**src/rtl/seg7_pkg.sv**
```systemverilog
// Shared definitions for the seven-segment display bus receiver.
// Contents:
//   SEG_0..SEG_9, SEG_BLANK : active-high segment patterns (bit0=a ... bit6=g),
//                             identical to the ones used by the display encoder
//   DIG_BLANK               : digit code reported for a dark (blank) display
//   seg7_dec_state_t        : receiver phase-tracking FSM states
//   seg7_bcd_to_bin         : {tens,ones} BCD pair to binary, 7'h7F when blank
package seg7_pkg;

  localparam logic [6:0] SEG_0     = 7'h3F;
  localparam logic [6:0] SEG_1     = 7'h06;
  localparam logic [6:0] SEG_2     = 7'h5B;
  localparam logic [6:0] SEG_3     = 7'h4F;
  localparam logic [6:0] SEG_4     = 7'h66;
  localparam logic [6:0] SEG_5     = 7'h6D;
  localparam logic [6:0] SEG_6     = 7'h7D;
  localparam logic [6:0] SEG_7     = 7'h07;
  localparam logic [6:0] SEG_8     = 7'h7F;
  localparam logic [6:0] SEG_9     = 7'h6F;
  localparam logic [6:0] SEG_BLANK = 7'h00;

  localparam logic [3:0] DIG_BLANK = 4'hF;

  typedef enum logic [1:0] {IDLE, SETTLE, HELD} seg7_dec_state_t;

  // tens*10 is built from two shifts; inputs are always 0-9 or DIG_BLANK.
  function automatic logic [6:0] seg7_bcd_to_bin(input logic [3:0] tens,
                                                 input logic [3:0] ones);
    logic [6:0] t7;
    logic [6:0] o7;
    if (tens == DIG_BLANK || ones == DIG_BLANK) begin
      return 7'h7F;
    end
    t7 = {3'b000, tens};
    o7 = {3'b000, ones};
    return (t7 << 3) + (t7 << 1) + o7;
  endfunction

endpackage

```
**src/rtl/seg7_mux_decoder_if.sv**
```systemverilog
// Display-bus receiver interface.
// Signals:
//   disp_in     [7]=sel (1=tens, 0=ones), [6:0]=segment pattern
//   err_clr     synchronous clear of err_seg
//   tens_out    last frame tens digit (4'hF = blank)
//   ones_out    last frame ones digit (4'hF = blank)
//   frame_valid one-cycle pulse when tens_out/ones_out update
//   err_seg     sticky illegal-pattern flag
//   link_live   sel is still toggling
//   value_out   binary value of the last frame (optional feature, else 0)
// Modports: master = bus/stimulus side, slave = decoder side.
interface seg7_mux_decoder_if;

  logic [7:0] disp_in;
  logic       err_clr;
  logic [3:0] tens_out;
  logic [3:0] ones_out;
  logic       frame_valid;
  logic       err_seg;
  logic       link_live;
  logic [6:0] value_out;

  modport master (
    output disp_in, err_clr,
    input  tens_out, ones_out, frame_valid, err_seg, link_live, value_out
  );

  modport slave (
    input  disp_in, err_clr,
    output tens_out, ones_out, frame_valid, err_seg, link_live, value_out
  );

endinterface

```
**src/rtl/seg7_pattern_decode.sv**
```systemverilog
// Combinational segment-pattern to BCD decoder.
// Ports:
//   seg   in  7  segment pattern, bit0=a ... bit6=g, active high
//   digit out 4  0-9, or DIG_BLANK for an all-dark pattern
//   legal out 1  pattern is one of 0-9 or blank
module seg7_pattern_decode
  import seg7_pkg::*;
(
  input  logic [6:0] seg,
  output logic [3:0] digit,
  output logic       legal
);

  always_comb begin
    digit = DIG_BLANK;
    legal = 1'b1;
    case (seg)
      SEG_0:     digit = 4'd0;
      SEG_1:     digit = 4'd1;
      SEG_2:     digit = 4'd2;
      SEG_3:     digit = 4'd3;
      SEG_4:     digit = 4'd4;
      SEG_5:     digit = 4'd5;
      SEG_6:     digit = 4'd6;
      SEG_7:     digit = 4'd7;
      SEG_8:     digit = 4'd8;
      SEG_9:     digit = 4'd9;
      SEG_BLANK: digit = DIG_BLANK;
      default:   legal = 1'b0;
    endcase
  end

endmodule

```
**src/rtl/seg7_mux_decoder.sv**
```systemverilog
// Receive side of the time-multiplexed dual seven-segment display bus.
// Debounces each sel phase, decodes the pattern, reassembles {tens,ones}
// frames, flags illegal patterns and watches for a stalled bus.
// Ports:
//   clk    in  clock
//   reset  in  asynchronous, active-high
//   bus    seg7_mux_decoder_if.slave (disp_in, err_clr in; frame/status out)
// Parameters:
//   STABLE_CYCLES  identical consecutive samples needed to capture a phase (>=1)
//   TIMEOUT_CYCLES cycles without a sel toggle before link_live drops (>=4)
// Build option:
//   SEG7_DEC_BINARY_EN  when defined, value_out carries tens*10+ones
//                       (7'h7F if either digit is blank); otherwise 7'h00.
module seg7_mux_decoder
  import seg7_pkg::*;
#(
  parameter int STABLE_CYCLES  = 2,
  parameter int TIMEOUT_CYCLES = 64
) (
  input logic               clk,
  input logic               reset,
  seg7_mux_decoder_if.slave bus
);

  localparam int CW = $clog2(STABLE_CYCLES + 2);
  localparam int TW = $clog2(TIMEOUT_CYCLES + 1);
  localparam logic [CW-1:0] STAB_TARGET = CW'(STABLE_CYCLES);
  localparam logic [CW-1:0] STAB_ONE    = CW'(1);
  localparam logic [TW-1:0] TO_MAX      = TW'(TIMEOUT_CYCLES);
  localparam logic [TW-1:0] TO_ONE      = TW'(1);

  // Input sampling. The valid bits keep the reset value of the sample
  // registers from looking like a sel toggle right after reset.
  logic [7:0] sample_reg;
  logic [7:0] prev_reg;
  logic       sample_vld_reg;
  logic       prev_vld_reg;

  always_ff @(posedge clk or posedge reset) begin
    if (reset) begin
      sample_reg     <= 8'h00;
      prev_reg       <= 8'h00;
      sample_vld_reg <= 1'b0;
      prev_vld_reg   <= 1'b0;
    end else begin
      sample_reg     <= bus.disp_in;
      prev_reg       <= sample_reg;
      sample_vld_reg <= 1'b1;
      prev_vld_reg   <= sample_vld_reg;
    end
  end

  logic sel_chg;
  logic same;
  assign sel_chg = prev_vld_reg && (sample_reg[7] != prev_reg[7]);
  assign same    = prev_vld_reg && (sample_reg == prev_reg);

  logic [3:0] dec_digit;
  logic       dec_legal;

  seg7_pattern_decode u_decode (
    .seg   (sample_reg[6:0]),
    .digit (dec_digit),
    .legal (dec_legal)
  );

  // Phase-tracking FSM
  seg7_dec_state_t state_reg, state_next;
  logic [CW-1:0]   stab_cnt_reg, stab_cnt_next;
  logic [TW-1:0]   to_cnt_reg, to_cnt_next;
  logic [CW-1:0]   stab_inc;
  logic            to_sat;
  logic            capture;     // current phase is stable long enough
  logic            phase_drop;  // phase ended without a capture

  assign stab_inc = stab_cnt_reg + STAB_ONE;
  assign to_sat   = (to_cnt_reg == TO_MAX);

  always_ff @(posedge clk or posedge reset) begin
    if (reset) begin
      state_reg    <= IDLE;
      stab_cnt_reg <= '0;
      to_cnt_reg   <= '0;
    end else begin
      state_reg    <= state_next;
      stab_cnt_reg <= stab_cnt_next;
      to_cnt_reg   <= to_cnt_next;
    end
  end

  always_comb begin
    state_next    = state_reg;
    stab_cnt_next = stab_cnt_reg;
    capture       = 1'b0;
    phase_drop    = 1'b0;
    to_cnt_next   = to_sat ? to_cnt_reg : (to_cnt_reg + TO_ONE);
    if (sel_chg) begin
      to_cnt_next = '0;
    end

    case (state_reg)
      IDLE: begin
        if (sel_chg) begin
          state_next    = SETTLE;
          stab_cnt_next = STAB_ONE;
        end
      end
      SETTLE: begin
        if (sel_chg) begin
          // Phase ended before it settled: the frame it belongs to is lost.
          stab_cnt_next = STAB_ONE;
          phase_drop    = 1'b1;
        end else if (to_sat) begin
          state_next = IDLE;
          phase_drop = 1'b1;
        end else if (same) begin
          if (stab_inc >= STAB_TARGET) begin
            capture    = 1'b1;
            state_next = HELD;
          end else begin
            stab_cnt_next = stab_inc;
          end
        end else begin
          // Segment change inside the phase: restart debounce.
          stab_cnt_next = STAB_ONE;
        end
      end
      HELD: begin
        if (sel_chg) begin
          state_next    = SETTLE;
          stab_cnt_next = STAB_ONE;
        end else if (to_sat) begin
          // Bus stalled: forget any armed tens so re-lock needs a full pair.
          state_next = IDLE;
          phase_drop = 1'b1;
        end
      end
      default: begin
        state_next = IDLE;
      end
    endcase
  end

  assign bus.link_live = (state_reg != IDLE) && !to_sat;

  // Frame assembly
  logic       t_ok_reg;
  logic       t_valid_reg;
  logic [3:0] t_hold_reg;
  logic [3:0] tens_reg;
  logic [3:0] ones_reg;
  logic       frame_valid_reg;
  logic       err_seg_reg;
  logic       frame_load;

  assign frame_load = capture && !sample_reg[7] && t_ok_reg && t_valid_reg && dec_legal;

  always_ff @(posedge clk or posedge reset) begin
    if (reset) begin
      t_ok_reg        <= 1'b0;
      t_valid_reg     <= 1'b0;
      t_hold_reg      <= DIG_BLANK;
      tens_reg        <= DIG_BLANK;
      ones_reg        <= DIG_BLANK;
      frame_valid_reg <= 1'b0;
      err_seg_reg     <= 1'b0;
    end else begin
      frame_valid_reg <= frame_load;

      if (capture && !dec_legal) begin
        err_seg_reg <= 1'b1;
      end else if (bus.err_clr) begin
        err_seg_reg <= 1'b0;
      end

      if (phase_drop) begin
        t_ok_reg <= 1'b0;
      end

      if (capture) begin
        if (sample_reg[7]) begin
          t_ok_reg    <= 1'b1;
          t_valid_reg <= dec_legal;
          t_hold_reg  <= dec_digit;
        end else begin
          t_ok_reg <= 1'b0;
        end
      end

      if (frame_load) begin
        tens_reg <= t_hold_reg;
        ones_reg <= dec_digit;
      end
    end
  end

  assign bus.tens_out    = tens_reg;
  assign bus.ones_out    = ones_reg;
  assign bus.frame_valid = frame_valid_reg;
  assign bus.err_seg     = err_seg_reg;

`ifdef SEG7_DEC_BINARY_EN
  logic [6:0] value_reg;

  always_ff @(posedge clk or posedge reset) begin
    if (reset) begin
      value_reg <= 7'h00;
    end else if (frame_load) begin
      value_reg <= seg7_bcd_to_bin(t_hold_reg, dec_digit);
    end
  end

  assign bus.value_out = value_reg;
`else
  assign bus.value_out = 7'h00;
`endif

endmodule

```
**src/flat_wrapper.sv**
```systemverilog
// flat-port wrapper written by rule: the top's interface ports become plain ports
module seg7_mux_decoder_flat import seg7_pkg::*;
#(
  parameter int STABLE_CYCLES  = 2,
  parameter int TIMEOUT_CYCLES = 64
)
  (clk, reset, bus_disp_in, bus_err_clr, bus_tens_out, bus_ones_out, bus_frame_valid, bus_err_seg, bus_link_live, bus_value_out);
  seg7_mux_decoder_if bus_i ();
  input logic clk;
  input logic reset;
  input wire logic [$bits(bus_i.disp_in)-1:0] bus_disp_in;
  input wire logic [$bits(bus_i.err_clr)-1:0] bus_err_clr;
  output wire logic [$bits(bus_i.tens_out)-1:0] bus_tens_out;
  output wire logic [$bits(bus_i.ones_out)-1:0] bus_ones_out;
  output wire logic [$bits(bus_i.frame_valid)-1:0] bus_frame_valid;
  output wire logic [$bits(bus_i.err_seg)-1:0] bus_err_seg;
  output wire logic [$bits(bus_i.link_live)-1:0] bus_link_live;
  output wire logic [$bits(bus_i.value_out)-1:0] bus_value_out;
  assign bus_i.disp_in = bus_disp_in;
  assign bus_i.err_clr = bus_err_clr;
  assign bus_tens_out = bus_i.tens_out;
  assign bus_ones_out = bus_i.ones_out;
  assign bus_frame_valid = bus_i.frame_valid;
  assign bus_err_seg = bus_i.err_seg;
  assign bus_link_live = bus_i.link_live;
  assign bus_value_out = bus_i.value_out;
  seg7_mux_decoder #(.STABLE_CYCLES(STABLE_CYCLES), .TIMEOUT_CYCLES(TIMEOUT_CYCLES)) u_core (.clk(clk), .reset(reset), .bus(bus_i));
endmodule
```
**config.mk**
```make
export PLATFORM = asap7
export DESIGN_NAME = seg7_mux_decoder_flat
export DESIGN_NICKNAME = d
export VERILOG_FILES = /design/src/rtl/seg7_pkg.sv /design/src/rtl/seg7_mux_decoder_if.sv /design/src/rtl/seg7_pattern_decode.sv /design/src/rtl/seg7_mux_decoder.sv /design/src/flat_wrapper.sv
export SDC_FILE = /design/constraint.sdc
export NUM_CORES = 1
export LEC_CHECK = 0
export BUFFER_PORTS_ARGS = -buffer_cell BUFx2_ASAP7_75t_R
export CORE_ASPECT_RATIO = 0.6
export CORE_MARGIN = 1
export CORE_UTILIZATION = 30
export CORNER = TC
export DETAILED_ROUTE_END_ITERATION = 16
export GPL_TIMING_DRIVEN = 1
export PLACE_DENSITY = 0.59
export SLEW_MARGIN = 10
export SYNTH_ARGS = -nofsm -noshare
export SYNTH_HDL_FRONTEND = slang
export SYNTH_SLANG_ARGS = --single-unit
```
**constraint.sdc**
```tcl
# times in ps, capacitances in fF
create_clock -name clk -period 471 [get_ports clk]
set_input_delay 141.3 -clock clk [delete_from_list [all_inputs] [get_ports clk]]
set_output_delay 141.3 -clock clk [all_outputs]
set_load 5 [all_outputs]
```
==> results of run 1 <==
cell usage in the layout (no fill, tap or decap), types with 4 or more instances in the layout:
master and instances:
NAND2x1 13, DFFASRHQNx1 45, BUFx4 5, TIELOx1 7, AO21x1 4, INVx1 33, OAI21x1 5, AND4x1 4
AO211x2 8, NOR2x1 9, AND3x1 11, TIEHIx1 46, OR3x1 6, BUFx2 21, OA21x2 16, XNOR2x2 5
AND2x2 6
metal layers:
metal / track usage / part of all wire / wire (um) / up-vias
M1: - / - / - / 798
M2: 0.122 / 0.50 / 280 / 1182
M3: 0.0686 / 0.39 / 220 / 86
M4: 0.0198 / 0.081 / 45 / 15
M5: 0.0105 / 0.022 / 12 / 0
M6: 0 / 0 / 0 / 0
M7: 0 / 0 / 0 / -
final timing paths:
path                                           to                   from  cells past startpoint
max reg2reg                u_core.bus.ones_out[2]   u_core.sample_reg[2]                      6
min                           u_core.prev_vld_reg  u_core.sample_vld_reg                      1
min reg2reg                   u_core.prev_vld_reg  u_core.sample_vld_reg                      1
max                                 bus_link_live   u_core.to_cnt_reg[0]                      5
min in group asynchronous      u_core.prev_reg[0]                  reset                      2
max in group asynchronous  u_core.bus.ones_out[3]                  reset                      2
cell families after synthesis:
group / after synthesis / synth area share
flip-flops: 45 / 0.501
AND/OR/NAND/NOR: 63 / 0.174
buffers and inverters: 53 / 0.0967
XOR/XNOR: 8 / 0.0377
other: 2 / 0.00257
AO/OA/AOI/OAI: 47 / 0.188
area by class of cell:
type,count,area share
Multi-Input combinational cell,118,0.350
Timing Repair Buffer,22,0.0416
Tie cell,53,0.0596
Sequential cell,45,0.439
Clock buffer,5,0.0131
Tap cell,60,0.0450
Clock inverter,3,0.00675
Inverter,36,0.0450
power breakdown:
group	switching (mW)	internal [mW]
sequential	0.0102	0.0903
combinational	0.0258	0.0210
clock	0.0405	0.0226
metrics by stage:
step / hold slack (ps) / util / power, mW
finish: 46.1 / 0.350 / 0.210
global route: 49.2 / 0.350 / 0.219
CTS: 46.4 / 0.350 / 0.212
detailed placement: 47.3 / 0.343 / 0.150
global placement: 46.9 / 0.343 / 0.150
floorplan: 46.6 / - / 0.145
==> results.toml, run 1 <==
[outcome]
status = "completed"

[synth]
synth.area.top_cells = "DFFASRHQNx1, AO211x2, OA21x2"
ys_ff_latch = 45
syn_inst = 218
synth_area_um2 = 34.1
async_flop_share = 1.00
synth_top_area_frac = 0.501
synth_most_common_cell = "DFFASRHQNx1"
synthTopCellsByCount = "DFFASRHQNx1, INVx1, OA21x2, NAND2x1"
ys.warnings.count = 1
ys_seq_area_frac = 0.501
synth_top_area_cell = "DFFASRHQNx1"
syn_avg_cell_area_um2 = 0.156
ys.flop_type = "DFFASRHQNx1"
synth_cell_types = 39

[sta]
setup_viol = 0
period_needed_ps = 437
finClkSkew_ps = 4.54
fmaxAchievable_mhz = 2290
hold_violations = 0
rsz0062_at_grt = "false"
setup_slack_ps = 34.2
final_max_slew_viol_count = 0
worst_pin_slew_ps = 213
slew_headroom = 0.335
fin_tns_setup_ps = 0
period_share = 0.927

[cells_and_area]
final_area_um2 = 38.9
multi_input_area_um2 = 13.6
layout-drive-gt1-share = 0.284
num_antenna_cells = 0
syn_to_final_growth_pct = 14.2
final_nets = 292
post_layout_nonfiller_instances = 342
regArea_um2 = 17.1
final.fill_count = 527

[clock_network]
postCtsSetupRepairBufs = 0
postCtsResizedCells = 0
clockBufferDepth = 2
ctsHtreeMaxLevel = 2
clockRootBuffer = "BUFx4"
cts.sinks = 45
clk_latency_ps = 59
cts_made_buffers = 5
clk_pin_slew_ps = 29
holdBufCountCts = 0
cts_tree = "built"

[place]
place_hpwl_um = 407
preCtsSetupSlack_ps = 65.0
gp_congestion = 0.534
place_area_um2 = 38.1
port_buffers = 21
dpl.cell_count = 334

[setup_path]
worstPathCellList = "AND3x1 -> AND5x1 -> INVx1 -> OA21x2 -> BUFx2"
path_delay_family = "simple AND/OR/NAND/NOR gates"
cpMaxStageDelayCell = "DFFASRHQNx1"
rrSetupSlack_ps = 61
worst-path-buf-inv = 2
cpPeakStageDelay_ps = 80
critPathCaptureType = "primary output"
required_ps = 330
critPathArrivalTime_ps = 296
start_kind = "flip-flop"
path_class = "reg -> out"
critPathMaxFanout = 5

[routing]
post_drt_wl_per_cell_um = 1.63
vias = 2081
antenna_left = 0
route.detailed.drc = 0
totalWireLength_um = 558
drtIter0Drc = 51
via_per_inst = 6.08
firstDrtPassIters = 3

[global_routing]
globalRouteOverflowTotal = 0
grt_pass1_wl_um = 904
track_usage = 0.0449
grt_max_degree = 46
grt_pass1_vias = 1896

[floorplanning]
pin_count = 29
start_util = 0.307
die_h_um = 10.3
dieArea_um2 = 162
rows = 30
design.core.area_um2 = 111
die_w_um = 15.8

[power]
ir_drop_v = 0.00144
p_per_area_nw_per_um2 = 5410
p_leak_nw = 25.3

[job]
cap_violations = 0

[worst_hold_path]
hp-class = "reg -> reg"
No activity file was read; power rests on OpenSTA's default activity.
==> run 2: changes to the inputs <==
- CORE_UTILIZATION: 30 -> 59
- PLACE_DENSITY: 0.59 -> 0.93
==> results.toml, run 2 (same netlist as run 1, synthesis figures left out) <==
[floorplanning]
dieArea_um2 = 93.1
pin_count = 29
rows = 21
design.core.area_um2 = 55.4
die_h_um = 7.89
start_util = 0.615
die_w_um = 11.8

[power]
p_switching_uw = 71.0
combPwrFrac = 0.233
cell_internal_pwr_uw = 132
p_per_area_nw_per_um2 = 5300
ir_drop_v = 0.00289
pwr-share-seq = 0.496
p_leak_nw = 25.1
switching_share = 0.350
clockPowerShare = 0.271

[sta]
slew_headroom = 0.320
fmaxAchievable_mhz = 2300
period_share = 0.921
finClkSkew_ps = 5.74
setup_viol = 0
fin_tns_setup_ps = 0
final_max_slew_viol_count = 0
period_needed_ps = 434
hold_violations = 0
worst_pin_slew_ps = 218
rsz0062_at_grt = "false"
setup_slack_ps = 37.1

[clock_network]
cts_tree = "built"
clk_pin_slew_ps = 39
holdBufCountCts = 0
cts.sinks = 45
clk_latency_ps = 55
ctsHtreeMaxLevel = 2
cts_made_buffers = 5
clockBufferDepth = 2
postCtsSetupRepairBufs = 0
clockRootBuffer = "BUFx2"
postCtsResizedCells = 0

[setup_path]
start_kind = "flip-flop"
critPathCaptureType = "primary output"
cp-startpoint = "u_core.to_cnt_reg[0]"
required_ps = 330
critPathMaxFanout = 5
path_class = "reg -> out"
rr_startpoint = "u_core.sample_reg[2]"
critPathArrivalTime_ps = 293
rr_worst_depth = 6
endpoint = "bus_link_live"
rrSetupSlack_ps = 62
regToRegEndpoint = "u_core.bus.tens_out[2]"

[cells_and_area]
num_antenna_cells = 0
post_layout_nonfiller_instances = 323
multi_input_area_um2 = 13.6
final_nets = 292
utilization = 0.690
final_cell_mix = "TIEHIx1, DFFASRHQNx1, INVx1"
layout_commonest_cell = "TIEHIx1"
syn_to_final_growth_pct = 12.2
layout-drive-gt1-share = 0.281
final.fill_count = 303
regArea_um2 = 17.1
final_area_um2 = 38.2

[routing]
via_per_inst = 6.42
post_drt_wl_per_cell_um = 1.59
vias = 2074
antenna_left = 0
totalWireLength_um = 512
firstDrtPassIters = 4
route.detailed.drc = 0
drtIter0Drc = 54

[global_routing]
grt_pass1_wl_um = 849
track_usage = 0.0706
grt_max_degree = 46
globalRouteOverflowTotal = 0
grt_pass1_vias = 1861

[job]
cap_violations = 0

[place]
place_area_um2 = 37.6
place_hpwl_um = 389
preCtsSetupSlack_ps = 67.5
gp_congestion = 0.516
dpl.cell_count = 316
port_buffers = 21

[worst_hold_path]
hp-class = "reg -> reg"

[outcome]
status = "completed"
==> run 2: changes by cell type in the layout (fill, tap and decap cells not counted), sizes merged <==
cell  change
BUF       +1
INV       -2
==> run 2: power by group through the flow <==
stage	clock [mW]	combinational [mW]	sequential [mW]
3_5_place_dp	0	0.0468	0.103
4_1_cts	0.0556	0.0469	0.100
2_1_floorplan	0	0.0447	0.101
6_report	0.0549	0.0472	0.100
5_1_grt	0.0579	0.0493	0.101
3_3_place_gp	0	0.0460	0.103
==> run 2: worst min path at each step <==
stage                          endpoint                  start  cells after the start
detailed placement  u_core.prev_vld_reg  u_core.sample_vld_reg                      1
CTS                 u_core.prev_vld_reg  u_core.sample_vld_reg                      1
floorplan           u_core.prev_vld_reg  u_core.sample_vld_reg                      1
finish              u_core.prev_vld_reg  u_core.sample_vld_reg                      1
global route        u_core.prev_vld_reg  u_core.sample_vld_reg                      1
global placement    u_core.prev_vld_reg  u_core.sample_vld_reg                      1
==> run 2: layout make-up <==
| class | instances | share of cell area |
|---|---|---|
| Multi-Input combinational cell | 118 | 0.356 |
| Clock buffer | 6 | 0.0149 |
| Clock inverter | 1 | 0.00191 |
| Sequential cell | 45 | 0.446 |
| Tap cell | 42 | 0.0320 |
| Inverter | 36 | 0.0457 |
| Tie cell | 53 | 0.0606 |
| Timing Repair Buffer | 22 | 0.0423 |
==> run 2: worst max-delay path, stage by stage, from the launching register on <==
cell and delay [ps]:
DFFASRHQNx1 82, AND3x1 33, AND5x1 49, INVx1 23, OA21x2 23, BUFx2 27
==> run 2: routing by layer <==
layer	global-route usage	wire length, um	vias up
M1	-	-	797
M7	0	0	-
M2	0.173	202	1125
M6	0	0	0
M5	0.0133	8	0
M4	0.0315	66	13
M3	0.130	234	139
==> run 2: through the flow <==
stage	power (mW)	hold WS, ps
global placement	0.149	46.9
floorplan	0.145	46.6
detailed placement	0.150	48.9
global route	0.208	43.2
finish	0.203	41.6
CTS	0.203	42.1
